<file path="src/rtl/background_layer_mux_pkg.sv">
// Shared constants and types for the background layer mux.
package bg_mux_pkg;

  localparam int LAYER_BOOM = 0;
  localparam int LAYER_ICE  = 1;

  localparam logic [7:0] TRANSPARENT_RGB = 8'hFF;

  typedef enum logic [1:0] {
    OFF,
    HOLD,
    ON
  } layer_state_t;

endpackage

</file>
<file path="src/rtl/background_layer_mux_if.sv">
// Pixel/enable bus between the background generators and the layer mux.
interface background_layer_mux_if #(
  parameter int NUM_LAYERS = 3,
  parameter int RGB_W      = 8
);
  logic                          startOfFrame;
  logic [RGB_W-1:0]              BasicBackgroundRGB;
  logic [NUM_LAYERS*RGB_W-1:0]   layerRGB;
  logic [NUM_LAYERS-1:0]         layerDrawingRequest;
  logic [NUM_LAYERS-1:0]         layerEnableReq;
  logic [RGB_W-1:0]              backGroundRGB;
  logic [$clog2(NUM_LAYERS+1)-1:0] activeLayer;
  logic [NUM_LAYERS-1:0]         layerEnabled;

  modport master (
    output startOfFrame, BasicBackgroundRGB, layerRGB, layerDrawingRequest, layerEnableReq,
    input  backGroundRGB, activeLayer, layerEnabled
  );

  modport slave (
    input  startOfFrame, BasicBackgroundRGB, layerRGB, layerDrawingRequest, layerEnableReq,
    output backGroundRGB, activeLayer, layerEnabled
  );
endinterface

</file>
<file path="src/rtl/bg_layer_gate.sv">
// Frame-synchronised enable for one layer; minimum on-time counter built only
// when BG_MUX_HOLD_EN is defined.
//   state | meaning
//   OFF   | layer disabled
//   HOLD  | enabled, minimum on-time still running (cnt > 0)
//   ON    | enabled, follows the request at each frame start
module bg_layer_gate
  import bg_mux_pkg::*;
`ifdef BG_MUX_HOLD_EN
#(
  parameter int HOLD_FRAMES = 4
)
`endif
(
  input  logic clk,
  input  logic resetN,
  input  logic sof,
  input  logic req,
  output logic en
);

  layer_state_t state;

`ifdef BG_MUX_HOLD_EN
  localparam int CNT_W = (HOLD_FRAMES > 0) ? $clog2(HOLD_FRAMES + 1) : 1;
  localparam logic [CNT_W-1:0] LOAD = (HOLD_FRAMES > 1) ? CNT_W'(HOLD_FRAMES - 1) : '0;

  logic [CNT_W-1:0] cnt;

  always_ff @(posedge clk or negedge resetN) begin
    if (!resetN) begin
      state <= OFF;
      cnt   <= '0;
    end else if (sof) begin
      case (state)
        OFF: if (req) begin
          cnt   <= LOAD;
          state <= (LOAD != '0) ? HOLD : ON;
        end
        HOLD: begin
          cnt <= cnt - CNT_W'(1);
          if (cnt == CNT_W'(1)) state <= ON;
        end
        ON:      if (!req) state <= OFF;
        default: state <= OFF;
      endcase
    end
  end
`else
  always_ff @(posedge clk or negedge resetN) begin
    if (!resetN)  state <= OFF;
    else if (sof) state <= req ? ON : OFF;
  end
`endif

  assign en = (state != OFF);

endmodule

</file>
<file path="src/rtl/background_layer_mux.sv">
// Registered priority selector of effect layers over the basic background.
// Optional per-layer minimum on-time: define BG_MUX_HOLD_EN.
module background_layer_mux
  import bg_mux_pkg::*;
#(
  parameter int               NUM_LAYERS  = 3,
  parameter int               RGB_W       = 8,
  parameter logic [RGB_W-1:0] TRANSPARENT = RGB_W'(TRANSPARENT_RGB),
  parameter int               HOLD_FRAMES = 4
) (
  input logic                   clk,
  input logic                   resetN,
  background_layer_mux_if.slave bus
);

  localparam int IDX_W = $clog2(NUM_LAYERS + 1);

  if (NUM_LAYERS < 1 || NUM_LAYERS > 8 || HOLD_FRAMES < 0 || HOLD_FRAMES > 255) begin : g_bad_param
    $error("background_layer_mux: NUM_LAYERS or HOLD_FRAMES out of range");
  end

  logic [NUM_LAYERS-1:0] en_q;
  logic [NUM_LAYERS-1:0] cand;
  logic [RGB_W-1:0]      sel_rgb;
  logic [IDX_W-1:0]      sel_idx;

  for (genvar g = 0; g < NUM_LAYERS; g++) begin : g_layer
`ifdef BG_MUX_HOLD_EN
    bg_layer_gate #(.HOLD_FRAMES(HOLD_FRAMES)) u_gate (
`else
    bg_layer_gate u_gate (
`endif
      .clk    (clk),
      .resetN (resetN),
      .sof    (bus.startOfFrame),
      .req    (bus.layerEnableReq[g]),
      .en     (en_q[g])
    );
  end

  always_comb begin
    cand = '0;
    for (int i = 0; i < NUM_LAYERS; i++)
      cand[i] = en_q[i] & bus.layerDrawingRequest[i]
              & (bus.layerRGB[i*RGB_W +: RGB_W] != TRANSPARENT);
  end

  // Scan from lowest priority up so the lowest-index candidate wins.
  always_comb begin
    sel_rgb = bus.BasicBackgroundRGB;
    sel_idx = IDX_W'(NUM_LAYERS);
    for (int i = NUM_LAYERS - 1; i >= 0; i--) begin
      if (cand[i]) begin
        sel_rgb = bus.layerRGB[i*RGB_W +: RGB_W];
        sel_idx = IDX_W'(i);
      end
    end
  end

  always_ff @(posedge clk or negedge resetN) begin
    if (!resetN) begin
      bus.backGroundRGB <= '0;
      bus.activeLayer   <= '0;
    end else begin
      bus.backGroundRGB <= sel_rgb;
      bus.activeLayer   <= sel_idx;
    end
  end

  assign bus.layerEnabled = en_q;

endmodule

</file>
<file path="src/flat_wrapper.sv">
// flat-port wrapper written by rule: the top's interface ports become plain ports
module background_layer_mux_flat import bg_mux_pkg::*;
#(
  parameter int               NUM_LAYERS  = 3,
  parameter int               RGB_W       = 8,
  parameter logic [RGB_W-1:0] TRANSPARENT = RGB_W'(TRANSPARENT_RGB),
  parameter int               HOLD_FRAMES = 4
)
  (clk, resetN, bus_startOfFrame, bus_BasicBackgroundRGB, bus_layerRGB, bus_layerDrawingRequest, bus_layerEnableReq, bus_backGroundRGB, bus_activeLayer, bus_layerEnabled);
  background_layer_mux_if #(.NUM_LAYERS(NUM_LAYERS), .RGB_W(RGB_W)) bus_i ();
  input logic clk;
  input logic resetN;
  input wire logic [$bits(bus_i.startOfFrame)-1:0] bus_startOfFrame;
  input wire logic [$bits(bus_i.BasicBackgroundRGB)-1:0] bus_BasicBackgroundRGB;
  input wire logic [$bits(bus_i.layerRGB)-1:0] bus_layerRGB;
  input wire logic [$bits(bus_i.layerDrawingRequest)-1:0] bus_layerDrawingRequest;
  input wire logic [$bits(bus_i.layerEnableReq)-1:0] bus_layerEnableReq;
  output wire logic [$bits(bus_i.backGroundRGB)-1:0] bus_backGroundRGB;
  output wire logic [$bits(bus_i.activeLayer)-1:0] bus_activeLayer;
  output wire logic [$bits(bus_i.layerEnabled)-1:0] bus_layerEnabled;
  assign bus_i.startOfFrame = bus_startOfFrame;
  assign bus_i.BasicBackgroundRGB = bus_BasicBackgroundRGB;
  assign bus_i.layerRGB = bus_layerRGB;
  assign bus_i.layerDrawingRequest = bus_layerDrawingRequest;
  assign bus_i.layerEnableReq = bus_layerEnableReq;
  assign bus_backGroundRGB = bus_i.backGroundRGB;
  assign bus_activeLayer = bus_i.activeLayer;
  assign bus_layerEnabled = bus_i.layerEnabled;
  background_layer_mux #(.NUM_LAYERS(NUM_LAYERS), .RGB_W(RGB_W), .TRANSPARENT(TRANSPARENT), .HOLD_FRAMES(HOLD_FRAMES)) u_core (.clk(clk), .resetN(resetN), .bus(bus_i));
endmodule
</file>
<file path="config.mk">
export PLATFORM = asap7
export DESIGN_NAME = background_layer_mux_flat
export DESIGN_NICKNAME = d
export VERILOG_FILES = /design/src/rtl/background_layer_mux_pkg.sv /design/src/rtl/background_layer_mux_if.sv /design/src/rtl/bg_layer_gate.sv /design/src/rtl/background_layer_mux.sv /design/src/flat_wrapper.sv
export SDC_FILE = /design/constraint.sdc
export NUM_CORES = 1
export LEC_CHECK = 0
export BUFFER_PORTS_ARGS = -buffer_cell BUFx4_ASAP7_75t_R
export CAP_MARGIN = 20
export CELL_PAD_IN_SITES_DETAIL_PLACEMENT = 1
export CELL_PAD_IN_SITES_GLOBAL_PLACEMENT = 1
export CORE_MARGIN = 1.5
export CORE_UTILIZATION = 30
export CORNER = TC
export CTS_CLUSTER_DIAMETER = 8
export CTS_CLUSTER_SIZE = 24
export DETAILED_ROUTE_END_ITERATION = 8
export PLACE_DENSITY = 0.82
export SKIP_LAST_GASP = 1
export SLEW_MARGIN = 20
export SYNTH_ARGS = -nofsm -noshare
export SYNTH_HDL_FRONTEND = slang
export SYNTH_SLANG_ARGS = --single-unit
</file>
<file path="constraint.sdc">
# times in ps, capacitances in fF
create_clock -name clk -period 180 [get_ports clk]
set_clock_uncertainty 20 [all_clocks]
set_input_delay 27 -clock clk [delete_from_list [all_inputs] [get_ports clk]]
set_output_delay 27 -clock clk [all_outputs]
set_load 2 [all_outputs]
</file>
-- Word level (Yosys, flattened, before mapping)
Cells that the tools add are included.
- register bits: 16
- input port bits: 41
- output and inout bits: 13
- word-level logic and storage cells: 26
- equal/unequal tests: 3
- muxes and demuxes: 9
- bitwise gates (word level): 6
- reduce and logical (&&, ||, !) cells: 3
- operator list (kind ; number):
    2-to-1 mux 8 bit ; 3
    inequality test 8 bit (second input constant) ; 3
    2-to-1 mux 2 bit ; 5
    bitwise AND 1 bit ; 6
    nonzero test 2 bit ; 3
    2-to-1 mux 1 bit ; 1

-- Depth between registers and ports, before layout
Gate-level depths: netlist (run 1).
- depth after elaboration: 6
- gate-level depth with buffers: 5
- mapped depth without buffers: 4

-- Cells and area by module
A second synthesis (run 1) with hierarchy kept.
- cell total of the unflattened synthesis: 102
- area, all modules: 12.480 um^2
- by module, submodules not included (module ; instances ; cells each ; area each (um^2) ; seq. area each (um^2)):
    background_layer_mux ; 1 ; 87 ; 10.512 ; 3.791
    bg_layer_gate ; 3 ; 5 ; 0.656 ; 0.379

-- Least setup slack after synthesis (run 1)
No wires, ideal clock.
- kind: reg-to-reg
- start point: register u_core.g_layer[2].u_gate.state[1]
- end point: register, netlist name u_core.bus.backGroundRGB[0]
- library setup time: 19.9 ps
- arrival: 165.3 ps
- path slack: -25.2 ps
- stages on the path, launching flop included: 5
- path buffers: 0
- period minus slack after synthesis: 205.2 ps
- cells stage by stage: DFFASRHQNx1 INVx1 AND3x1 AO221x1 AO22x2
- cells in the longest elaborated chain, start to end: 6
- RTL lines (item ; line ; text):
    from (decl) ; bg_layer_gate.sv:22 ; layer_state_t state;
    from (signal assigned) ; bg_layer_gate.sv:52 ; else if (sof) state <= req ? ON : OFF;
    nonzero test 2 bit ; bg_layer_gate.sv:56 ; assign en = (state != OFF);
    named net u_core.g_layer[2].u_gate.en ; bg_layer_gate.sv:19 ; output logic en
    bitwise AND 1 bit ; background_layer_mux.sv:44 ; cand[i] = en_q[i] & bus.layerDrawingRequest[i]
    bitwise AND 1 bit ; background_layer_mux.sv:45 ; & (bus.layerRGB[i*RGB_W +: RGB_W] != TRANSPARENT);
    2-to-1 mux 8 bit (3 in a row) ; background_layer_mux.sv:53 ; if (cand[i]) begin
    named net u_core.sel_rgb[0] ; background_layer_mux.sv:24 ; logic [RGB_W-1:0] sel_rgb;
The timed path passes the listed nets, and every way through them passes these cells.
A chain may end at the register's enable or synchronous reset.

-- Final worst setup path (run 1)
- start point: register u_core.g_layer[2].u_gate.state[1]
- end point: register, netlist name u_core.bus.backGroundRGB[1]
- cells in the longest elaborated chain, start to end: 6
- RTL lines (item ; line):
    nonzero test 2 bit ; bg_layer_gate.sv:56
    bitwise AND 1 bit ; background_layer_mux.sv:44
    bitwise AND 1 bit ; background_layer_mux.sv:45
    2-to-1 mux 8 bit (3 in a row) ; background_layer_mux.sv:53
    named net u_core.sel_rgb[1] ; background_layer_mux.sv:24
The timed path passes the listed nets, and every way through them passes these cells.

==> results of run 1 <==
-- per-stage QoR --
stage          hold slack, ps  worst slack (ps)  TNS, ps
6_report                 3.67             -35.1     -421
5_1_grt                  1.59             -41.6     -550
4_1_cts                  1.21             -33.1     -392
3_5_place_dp             12.6             -39.9     -367
3_3_place_gp             12.1             -37.3     -345
2_1_floorplan           -14.2             -20.6     -164
-- sequential cells by signal (all words and copies together) (netlist names) --
name                         flops
u_core.g_layer.u_gate.state      3
u_core.bus.backGroundRGB         8
u_core.bus.activeLayer           2
-- critical path, delay by kind of cell, from the launching register on --
| kind | cells | cell delay, ps |
|---|---|---|
| flip-flops | 1 | 69 |
| AO/OA/AOI/OAI | 2 | 48 |
| buffers and inverters | 2 | 36 |
| AND/OR/NAND/NOR | 1 | 24 |
-- cells in the final DEF, fill, tap and decap left out, types with 3 or more instances in the layout --
| cell type | netlist | routed |
|---|---|---|
| BUFx4 | 0 | 40 |
| BUFx2 | 4 | 18 |
| INVx1 | 18 | 15 |
| BUFx3 | 0 | 15 |
| DFFASRHQNx1 | 13 | 13 |
| TIEHIx1 | 1 | 13 |
| OA21x2 | 11 | 11 |
| BUFx4f | 0 | 10 |
| AND3x1 | 8 | 8 |
| AO221x1 | 8 | 8 |
| AO22x2 | 8 | 8 |
| AND4x1 | 6 | 6 |
| BUFx6f | 0 | 6 |
| NAND2x1 | 4 | 4 |
| INVx2 | 0 | 3 |
-- kinds of logic after synthesis --
family	synth area share [%]
AOI/OAI and AO/OA	35.6
buffers and inverters	8.81
and+or+nand+nor	15.0
DFF	40.2
other	0.357
-- metal layers --
layer / up-vias / wire [µm] / GRT usage (%) / part of all wire, %
M1: 503 / - / - / -
M2: 618 / 126 / 8.77 / 32
M3: 71 / 194 / 12.2 / 49
M4: 38 / 35 / 2.91 / 8.9
M5: 0 / 38 / 4.27 / 9.6
M6: 0 / 0 / 0 / 0
M7: - / 0 / 0 / 0
-- power by group --
| part | internal [mW] | switching [mW] |
|---|---|---|
| combinational | 0.0781 | 0.0481 |
| clock | 0.0402 | 0.0301 |
| sequential | 0.0845 | 0.00391 |
| total | 0.203 | 0.0820 |
-- how the worst max path moves through the flow --
stage / to / slack [ps] / startpoint
CTS: u_core.bus.backGroundRGB[0]$_DFF_PN0_ / -33 / u_core.g_layer[2].u_gate.state[1]$_DFFE_PN0P_
finish: u_core.bus.backGroundRGB[1]$_DFF_PN0_ / -35 / u_core.g_layer[2].u_gate.state[1]$_DFFE_PN0P_
global route: u_core.bus.backGroundRGB[6]$_DFF_PN0_ / -42 / u_core.g_layer[2].u_gate.state[1]$_DFFE_PN0P_
global placement: u_core.bus.backGroundRGB[1]$_DFF_PN0_ / -37 / bus_layerRGB[7]
detailed placement: u_core.bus.backGroundRGB[2]$_DFF_PN0_ / -40 / bus_layerRGB[7]
floorplan: u_core.bus.backGroundRGB[0]$_DFF_PN0_ / -21 / bus_layerRGB[11]
-- final cells by class --
cell class	count	area, µm²
tap	46	1.34
clock buffer	4	0.423
inverter	18	0.831
sequential	13	4.93
tie	13	0.569
timing repair buffer	86	8.53
fill	299	16.8
multi-input combinational	52	6.20
-- repair_timing --
item	4_1_cts	5_1_grt
setup buffers	6	0
endpoints found under the hold margin	24	1
resized for setup	18	2
cloned	0	0
pin swaps	12	0
setup endpoints to repair	22	24
hold buffers	14	1
==> results.txt, run 1 <==
The run finished, with violations left. The checks that failed: setup timing. The number of placed instances, taps included, is 207. The run gives 394 µm as the total wire length after detailed routing.

The core region is 39.6 µm². The average cell area after synthesis was 0.139 µm². The biggest cell delay along the critical path was 69 ps.

During I/O placement, the number of pins put on the boundary was 54. The critical path goes through INVx2 -> BUFx6f -> AND3x1 -> AO221x1 -> AO22x2. Yosys attributes the largest share of cell area to DFFASRHQNx1 (40%), AO221x1 (9.5%), AO22x2 (9.5%), OA21x2 (9.2%), INVx1 (6.4%). The initial utilization of the core area, before any placement, comes to 31.0%. The root buffer cell chosen for the clock tree is BUFx2. Cell taking the most area after synthesis: DFFASRHQNx1. The clock latency of the later-clocked register in the worst-skew pair is 43 ps, and the DRC marker count from the first detailed-route iteration is 18. The maximum net fanout on the critical path was 8; the placer congestion estimate was 0.489. The run gives 23 as the final count of negative-setup-slack endpoints.

The mapped netlist covers 12.2 µm². The number of distinct standard cells referenced by the synthesized netlist was 14; the max-cap violation count was 0. The detailed router placed 1,230 vias in this run. Summing the sequential cell areas from Yosys gives 40.2% of the chip area. For the pin with the worst max-slew slack, the measured transition is 56.3 ps.

The final critical-path setup slack came out at -35.1 ps. The first TritonRoute pass finished after 2 iterations. The destination of the worst register-to-register timing path is u_core.bus.backGroundRGB[1]$_DFF_PN0_. The logs give 23 for the row count and 3 for the number of CTS-inserted buffers.

The minimum clock period came out at 215 ps. The average wire per cell in the routed design was 1.70 µm. Timing would allow up to 4650 MHz. The die is 9.39 µm tall. The run gives 0 as the number of hold-slack violations in the final timing report. Counting every instance in the synthesized netlist gives 88.

Dividing the detail-routed via count by the number of cells gives 5.30. The global-route congestion overflow total is 0, and the number of I/O port buffers is 53. The beginning of the worst hold path was bus_layerEnableReq[0]. The maximum number of pins on one net before global-route repair was 14.

Data on the critical path arrives at its endpoint at 222 ps. Setup slack on the worst reg-to-reg path comes out at -35 ps. The startpoint-to-endpoint class of the critical path was reg2reg. The maximum level of the CTS H-tree came out at 1.

Counting instances in the post-synthesis netlist gives the leading cell types as INVx1 (18), DFFASRHQNx1 (13), OA21x2 (11). Among all flip-flop cells after synthesis, the most frequent one is DFFASRHQNx1. Once detail routing completed, the nets flagged for antenna violations numbered 0. The fraction of post-synthesis cell area in the top cell type by area came out at 40.2%. TritonCTS built the clock tree.

The post-DP HPWL was 332 µm; the final cell count without fillers was 232. Of the available clock period, the critical path in the final layout requires 119%. After clock tree synthesis, the clock-pin slew on the worst setup and hold paths is 25 ps.

The number of global-route vias before repair came out at 1,310. Of the cells placed in the final design, the portion with a size suffix greater than 1 is 61.3%. Worst-case headroom to the max-slew limit: 82.4%.

For the worst flop-to-flop path, the logic depth is 5. Summed over all cells, the static leakage comes to 18.0 nW. The tools report the final net count as 228. The count of unresolved DRC violations after routing was 0.

The most common cell in the netlist is INVx1. Global routing consumed, over all layers together, 5.73% of the routing resources. Across the VDD grid, the largest voltage drop is 0.00392 V.

For the final-report max-slew violation count, the log shows 0. Setup repair after global routing could not meet its margin everywhere. The run gives 57.7% as the final core utilization. After detailed placement, the total cell area comes to 20.4 µm².

The register bit total from synthesis was 13; the share of synthesized flip-flops with an asynchronous set or reset was 100%. The number of cells on the worst hold path works out to 3. The required time of the critical path came out at 187 ps. The area growth from synthesis to layout works out to 86.3%. The antenna cell count is 0. The path with the worst hold slack has its endpoint at u_core.g_layer[0].u_gate.state[1]$_DFFE_PN0P_. After layout, the design draws a total of 0.285 mW.

Dividing total power by cell area gives a power density of 12,500 mW/mm². Global-route wire length before repair: 619 µm. The slowest stage of the critical path is the DFFASRHQNx1 cell. In this run the horizontal extent of the chip is 9.39 µm. With fillers left out, the area of the finished cells amounts to 22.8 µm². Startpoint of the worst register-to-register path: u_core.g_layer[2].u_gate.state[1]$_DFFE_PN0P_. The startpoint type of the worst setup path is a register.

The run gives 13 as the CTS sink count. The area of the die came out at 88.2 µm². The run gives 1 as the number of warnings issued by yosys. The min-delay analysis places its worst path in the category in2reg.

Largest buffer count on any clock path: 2. The sort of element at the end of the critical path was a register.
Note: power is estimated with default switching activity, not from simulation.
==> run 2, diff against run 1 <==
--- a/config.mk
+++ b/config.mk
@@ -5,17 +5,18 @@
 export SDC_FILE = /design/constraint.sdc
 export NUM_CORES = 1
 export LEC_CHECK = 0
+export ABC_AREA = 1
 export BUFFER_PORTS_ARGS = -buffer_cell BUFx4_ASAP7_75t_R
 export CAP_MARGIN = 20
 export CELL_PAD_IN_SITES_DETAIL_PLACEMENT = 1
 export CELL_PAD_IN_SITES_GLOBAL_PLACEMENT = 1
 export CORE_MARGIN = 1.5
-export CORE_UTILIZATION = 30
+export CORE_UTILIZATION = 34
 export CORNER = TC
 export CTS_CLUSTER_DIAMETER = 8
 export CTS_CLUSTER_SIZE = 24
 export DETAILED_ROUTE_END_ITERATION = 8
-export PLACE_DENSITY = 0.82
+export PLACE_DENSITY = 0.84
 export SKIP_LAST_GASP = 1
 export SLEW_MARGIN = 20
 export SYNTH_ARGS = -nofsm -noshare
==> results.txt, run 2 <==
The flow ran to the end, but the final reports show violations. The final reports fail on setup timing. Counting the buffers created by CTS gives 3. The logs give 1 for the maximum level of the CTS H-tree and 395 µm for the post-DP HPWL.

For the finished layout, the period the worst path requires is 236 ps. The die covers 105 µm². The analysis attributes to cell leakage a power of 23.0 nW. Setup repair after global routing could not meet its margin everywhere. By area the synthesized netlist is led by DFFASRHQNx1 (28%), AOI211x1 (16%), AOI21x1 (12%), NAND2x2 (11%), INVx1 (8.8%). The average cell area after synthesis is 0.125 µm². The worst setup path is of the reg2reg kind. The tools report the DRC marker count from the first detailed-route iteration as 10. By count the netlist is led by INVx1 (36), AOI21x1 (19), AOI211x1 (16), DFFASRHQNx1 (13), NAND2x2 (13). The tools report the arrival time at the worst endpoint as 241 ps.

At the end of the flow, the number of nets in the layout was 286. In this run the worst hold path is classified as in2async. The count of buffers added on input and output ports is 53. The tree is rooted in a BUFx2. From bottom edge to top edge, the die measures 10.3 µm. The tools report the top-level I/O count as 54. Total wire length after detailed routing: 451 µm.

The clock net in this run drives a total of 13 sinks. The maximum number of pins on one net before global-route repair is 14, and the row count is 26. The post-synthesis instance total came out at 143. After detailed routing, the average wire length per cell comes to 1.52 µm.

Global routing used 5.50% of the available tracks across all layers. The clock passes through at most 2 buffers. The effective utilization at floorplan was 35.2%. Synthesis inferred 13 register bits. Setup violations remaining at the end of the flow were counted as 21. For the post-synthesis cell area, the log shows 17.9 µm². The tools report the sort of element at the end of the critical path as a register. Compared with the post-synthesis result, the final layout area differs by 63.5%. The run gives 15 as the number of distinct standard cells referenced by the synthesized netlist.

Of all nets on the critical path, the largest fanout is 4. In the routed layout, each cell is associated on average with a via count of 5.27. STA classifies the critical path startpoint as a register.

The die is 10.3 µm wide. The sequential cell area fraction in the yosys report came out at 27.6%. Summing internal, switching and leakage power gives 0.288 mW. The number of hold-slack violations in the final timing report was 0. Clock-pin slew was measured on the worst setup and hold paths at 25 ps. In the final layout, the registers with the most flip-flops are u_core.bus.backGroundRGB: 8 flops, u_core.g_layer.u_gate.state: 3 flops, u_core.bus.activeLayer: 2 flops. The part of the cycle the worst path needs came out at 131%. The area of the core region is 50.8 µm². The later pin in the worst-skew pair is clocked with a latency of 42 ps.

At the pin with the least slew margin, the transition time is 58.1 ps. Derived from the worst setup path, the maximum achievable clock frequency is 4230 MHz. The final-report max-slew violation count is 0. The library cells used most frequently in the layout, excluding fill and tap cells, are BUFx4 (40), INVx1 (35), AOI21x1 (19), BUFx3 (17), AOI211x1 (16).

The number of warnings issued by yosys came out at 1. Of all flip-flops after synthesis, the portion carrying an async set or reset was 100%. 0 antenna diodes ended up in the layout.

The primary flip-flop cell chosen by synthesis mapping was DFFASRHQNx1. The tool flagged a number of max-cap violations equal to 0. The most common cell in the netlist is INVx1. The largest register by flop count was u_core.bus.backGroundRGB. For this block, the via count after detailed routing is 1,560. The tools report the highest ir drop seen on vdd as 0.00291 V.

The required time of the critical path is 184 ps. The run gives 1,689 as the number of global-route vias before repair. The register with the most flip-flops in the layout has 8 of them. The first global-routing pass estimated 733 µm of wire. The pre-antenna-repair detailed-routing pass consisted of 2 iterations.

Cells with a size suffix above 1 make up 49.2% of the layout. The tools report the worst-case headroom to the max-slew limit as 81.8%. Global routing finished with a remaining overflow of 0.

The power density over the cells was 9860 mW/mm². TritonCTS built the clock tree. The biggest area contributor in the post-synthesis netlist is DFFASRHQNx1.

At the end of routability-driven placement, the weighted congestion stood at 0.492. The final critical-path setup slack was -56.5 ps; the count of unresolved DRC violations after routing was 0. The fraction of post-synthesis cell area in the top cell type by area is 27.6%, and the worst hold slack across all endpoints is 2.06 ps.

The detail route stage leaves a number of antenna-violating nets equal to 0. The most common cell after layout, fill and taps aside is BUFx4.
-- run 2: cell count changes after synthesis, moves of 4 or more --
cell	change
AO22x2	-8
AND3x1	-8
NOR2x2	+6
OA21x2	-11
AO221x1	-8
NAND2x2	+13
INVx1	+18
AOI211x1	+14
AOI21x1	+19
NAND2x1	+7
AND4x1	-6
OAI21x1	+9
AND2x2	+4
-- run 2: final timing paths --
kind                                                          startpoint                                       endpoint  slack, ps  cells past startpoint
max in group asynchronous                                         resetN          u_core.bus.backGroundRGB[4]$_DFF_PN0_        119                      3
setup / recovery           u_core.g_layer[0].u_gate.state[1]$_DFFE_PN0P_          u_core.bus.backGroundRGB[4]$_DFF_PN0_        -56                      7
hold / removal                                                    resetN          u_core.bus.backGroundRGB[5]$_DFF_PN0_          2                      3
min in group clk                               bus_BasicBackgroundRGB[1]          u_core.bus.backGroundRGB[1]$_DFF_PN0_          7                      5
setup reg to reg           u_core.g_layer[0].u_gate.state[1]$_DFFE_PN0P_          u_core.bus.backGroundRGB[4]$_DFF_PN0_        -56                      7
hold reg to reg            u_core.g_layer[0].u_gate.state[1]$_DFFE_PN0P_  u_core.g_layer[0].u_gate.state[1]$_DFFE_PN0P_         81                      3
-- run 2: logic make-up (layout without fill, tap and decap cells) --
family / Yosys count / in the layout / share of synthesized area [%]
buffers and inverters: 43 / 131 / 11.5
AND/OR/NAND/NOR: 39 / 40 / 25.3
flip-flops: 13 / 13 / 27.6
AO/OA/AOI/OAI: 47 / 47 / 35.4
other: 1 / 13 / 0.245
-- run 2: per-layer routing --
layer | wire length [µm] | global-route usage, %
M7 | 0 | 0
M6 | 0 | 0
M5 | 36 | 2.30
M4 | 34 | 2.22
M3 | 215 | 11.2
M2 | 165 | 11.0
-- run 2: stage by stage --
step           std cells  TNS, ps  cell area (µm²)  worst slack [ps]  utilization [%]
4_1_cts              293     -541             28.9             -54.3             56.8
5_1_grt              296     -699             29.2             -60.5             57.5
3_3_place_gp         278     -456             27.4             -52.2             53.9
6_report             296     -579             29.2             -56.5             57.5
2_1_floorplan        155     -665             18.5             -73.5                -
3_5_place_dp         278     -502             27.4             -58.2             53.9
-- run 2: area by class of cell --
class	count	area, µm²
tie cells	13	0.569
clock buffers	4	0.292
well taps	52	1.52
multi-input cells	87	11.1
inverters	40	1.88
flip-flops and latches	13	4.93
repair buffers	87	8.94
fillers	381	21.6
-- run 2: critical path: stages, from the launching register on --
cell and delay (ps):
DFFASRHQNx1 72, INVx4 13, NAND2x2 13, AOI21x1 22
BUFx6f 27, NOR2x2 17, OAI21x1 20, NAND2x2 12
-- run 2: what timing repair did --
action | CTS | global route
pin swaps | 3 | 1
resized for setup | 15 | 3
cloned | 1 | 0
endpoints found under the setup margin | 23 | 23
hold buffers | 9 | 0
setup buffers | 1 | 3
hold endpoints to repair | 17 | 0
-- run 2: power breakdown --
group          total, mW  switching (mW)  internal (mW)
combinational      0.150          0.0741         0.0761
clock             0.0505          0.0280         0.0226
sequential        0.0876         0.00487         0.0827
==> run 3, diff against run 2 <==
--- a/config.mk
+++ b/config.mk
@@ -6,7 +6,7 @@
 export NUM_CORES = 1
 export LEC_CHECK = 0
 export ABC_AREA = 1
-export BUFFER_PORTS_ARGS = -buffer_cell BUFx4_ASAP7_75t_R
+export BUFFER_PORTS_ARGS = -buffer_cell BUFx2_ASAP7_75t_R
 export CAP_MARGIN = 20
 export CELL_PAD_IN_SITES_DETAIL_PLACEMENT = 1
 export CELL_PAD_IN_SITES_GLOBAL_PLACEMENT = 1
==> results.txt, run 3 (synthesized netlist as in run 2, its figures left out) <==
Leaving out fill and tap cells, the most frequent cell in the layout is BUFx2. For this design the ratio of total power to cell area is 9920 mW/mm². The final reports fail on setup timing. The area of the core region is 50.8 µm². STA classifies the critical path endpoint as a register. The critical path is of the reg2reg type.

On the critical path, the stage with the largest delay is an instance of DFFASRHQNx1. The post-route netlist has 49.4% of its cells at a drive strength greater than 1. The global routing usage summed across all routing layers is 5.64%, and the number of global-route vias before repair is 1,680. The buffer cell driving the clock tree root was BUFx2. The initial utilization of the core area, before any placement, comes to 35.2%. In this run the critical register-to-register path is launched from u_core.g_layer[0].u_gate.state[1]$_DFFE_PN0P_. TritonCTS built the clock tree. Counting buffers and inverters, the worst setup path is 6 cells deep. The number of I/O port buffers is 53. The total wire length after detailed routing is 448 µm, and the minimum clock period is 236 ps.

The library cells used most frequently in the layout, excluding fill and tap cells, are BUFx2 (56), INVx1 (35), BUFx3 (34), AOI21x1 (19), AOI211x1 (16). The logs give 0.103 mW for the net switching power and 17 for the final count of negative-setup-slack endpoints. The worst hold path passes through 5 cells. The global-route congestion overflow total was 0; the switching portion of total power was 37.8%. In this run the worst setup path begins at u_core.g_layer[0].u_gate.state[1]$_DFFE_PN0P_. The analysis attributes to cell leakage a power of 19.4 nW.

The cell count after placement was 280. The setup slack at placement was -59.0 ps; the global-route wire length before repair was 742 µm. At the end of routability-driven placement, the weighted congestion stood at 0.485. The beginning of the worst hold path was bus_BasicBackgroundRGB[7].

For this block, the via count after detailed routing is 1,515. The combinational group share of total power was 50.1%; the maximum level of the CTS H-tree was 1. Summed over all nets, the half-perimeter wirelength after detailed placement is 385 µm. The largest registers in the layout are u_core.bus.backGroundRGB: 8 flops, u_core.g_layer.u_gate.state: 3 flops, u_core.bus.activeLayer: 2 flops.

The global routing usage on M2 was 11.3%. After global routing, the most crowded layer is M3. Data arrives at the worst endpoint at 241 ps. Combined buffer and inverter count along the critical path: 1.

The final-report max-slew violation count was 0. The area growth from synthesis to layout is 54.0%. The tools report the startpoint type of the worst setup path as a register. The first routing iteration left 15 violations. The actual transition at the worst max-transition pin is 99.4 ps, and the top-level I/O count is 54. The row count was 26; the height of the die was 10.3 µm. The run gives 3 as the number of CTS-inserted buffers. The die covers 105 µm². In the routed design, unresolved DRC markers number 0.

The tools report the clock share of power as 17.8%. The path type of the worst min-delay path was in2reg. The largest register by flop count is u_core.bus.backGroundRGB.

The first TritonRoute pass finished after 2 iterations. After detailed routing, the average wire length per cell comes to 1.50 µm. The flow ran to the end, but the final reports show violations. The maximum frequency from static timing analysis came out at 4240 MHz. The die width is 10.3 µm, and the flip-flop count of the largest register after layout is 8. At the end of the flow the core is filled with cells to 54.2%.

The logs give 68.9% for the worst-case headroom to the max-slew limit and 0 for the number of routed nets with antenna violations. Sequential cells account for 32.1% of the total power. Setup repair after global routing could not meet its margin everywhere.

The logs give 11.6% for the global routing usage on M3 and 13 for the CTS sink count. For the worst setup path, the data required time is 185 ps. The clock latency of the later-clocked register in the worst-skew pair was 40 ps; the number of cells on the worst reg-to-reg path was 6.

The clock-pin slew reported for the worst setup and hold paths after clock tree synthesis works out to 24 ps. Worst hold slack across all endpoints: 0.289 ps. For the max-cap violation count, the log shows 0. The run gives 2.41% as the M4 layer usage reported by global route. In this design, the stage delay of the slowest critical-path cell is 72 ps.

The signal on the critical path passes through INVx4 -> NAND2x2 -> AOI21x1 -> NOR2x1 -> OAI21x1 -> NAND2x2. The maximum net fanout on the critical path is 4. Excluding fillers, the count of instances in the completed layout stands at 299. Counting along the longest clock path gives a buffer depth of 2. Gate family responsible for the most delay along the worst path: flip-flops.

Of the available clock period, the critical path in the final layout requires 131%. The final critical-path setup slack came out at -55.9 ps. The repair_antennas step left the layout with diodes totalling 0. The most frequent cell on the critical path was NAND2x2. Cell internal power was estimated by the tool at 0.170 mW. The number of hold-slack violations in the final timing report is 0. The final net count is 289. The run gives 14 as the maximum number of pins on one net before global-route repair. IR analysis of the VDD net gives a maximum drop of 0.00229 V.

After detailed routing, the number of vias per cell comes to 5.07.
## run 3: changes by cell type in the layout (fill, tap and decap cells not counted), moves of 5 or more
cell / previous run / this run
BUFx4: 40 / 0
BUFx6f: 9 / 4
BUFx2: 13 / 56
BUFx3: 17 / 34
BUFx4f: 12 / 0
## run 3: power groups by stage
stage | Clock (mW) | Combinational, mW | Sequential [mW]
after global routing | 0.0519 | 0.145 | 0.0880
after global placement | 0 | 0.122 | 0.0895
after floorplan | 0 | 0.0716 | 0.0890
final | 0.0487 | 0.137 | 0.0876
after CTS | 0.0494 | 0.137 | 0.0877
after detailed placement | 0 | 0.124 | 0.0894
## run 3: metal layers
| layer | routed length [µm] | vias to the layer above |
|---|---|---|
| M1 | - | 643 |
| M2 | 156 | 772 |
| M3 | 221 | 73 |
| M4 | 36 | 27 |
| M5 | 33 | 0 |
| M6 | 0 | 0 |
| M7 | 0 | - |
## run 3: final timing paths
kind | end | slack (ps)
hold reg to reg | u_core.g_layer[0].u_gate.state[1]$_DFFE_PN0P_ | 82
setup reg to reg | u_core.bus.backGroundRGB[5]$_DFF_PN0_ | -56
max in group asynchronous | u_core.g_layer[2].u_gate.state[1]$_DFFE_PN0P_ | 106
setup / recovery | u_core.bus.backGroundRGB[5]$_DFF_PN0_ | -56
min in group asynchronous | u_core.bus.backGroundRGB[3]$_DFF_PN0_ | 14
hold / removal | u_core.bus.backGroundRGB[7]$_DFF_PN0_ | 0.3
## run 3: metrics by stage
step	power, mW	cell area [µm²]	TNS, ps
2_1_floorplan	0.161	18.5	-665
5_1_grt	0.285	27.5	-649
4_1_cts	0.274	27.5	-562
6_report	0.273	27.5	-544
3_5_place_dp	0.214	25.8	-511
3_3_place_gp	0.212	25.8	-456
## run 3: cell type report
cell class / count / area [µm²]
multi-input combinational: 87 / 11.0
tap: 52 / 1.52
inverter: 40 / 1.88
fill: 405 / 23.3
clock buffer: 4 / 0.292
timing repair buffer: 90 / 7.35
sequential: 13 / 4.93
tie: 13 / 0.569
## run 3: tightest hold or removal path, stage by stage
cell and delay, ps:
BUFx2 15, INVx1 8, AOI21x1 9, OAI21x1 13
NAND2x2 8
## run 3: what timing repair did
item	in CTS	in global routing
resized for setup	11	5
pin swaps	0	2
hold buffers	12	0
hold endpoints to repair	19	0
cloned	1	0
setup endpoints to repair	19	23
setup buffers	2	0
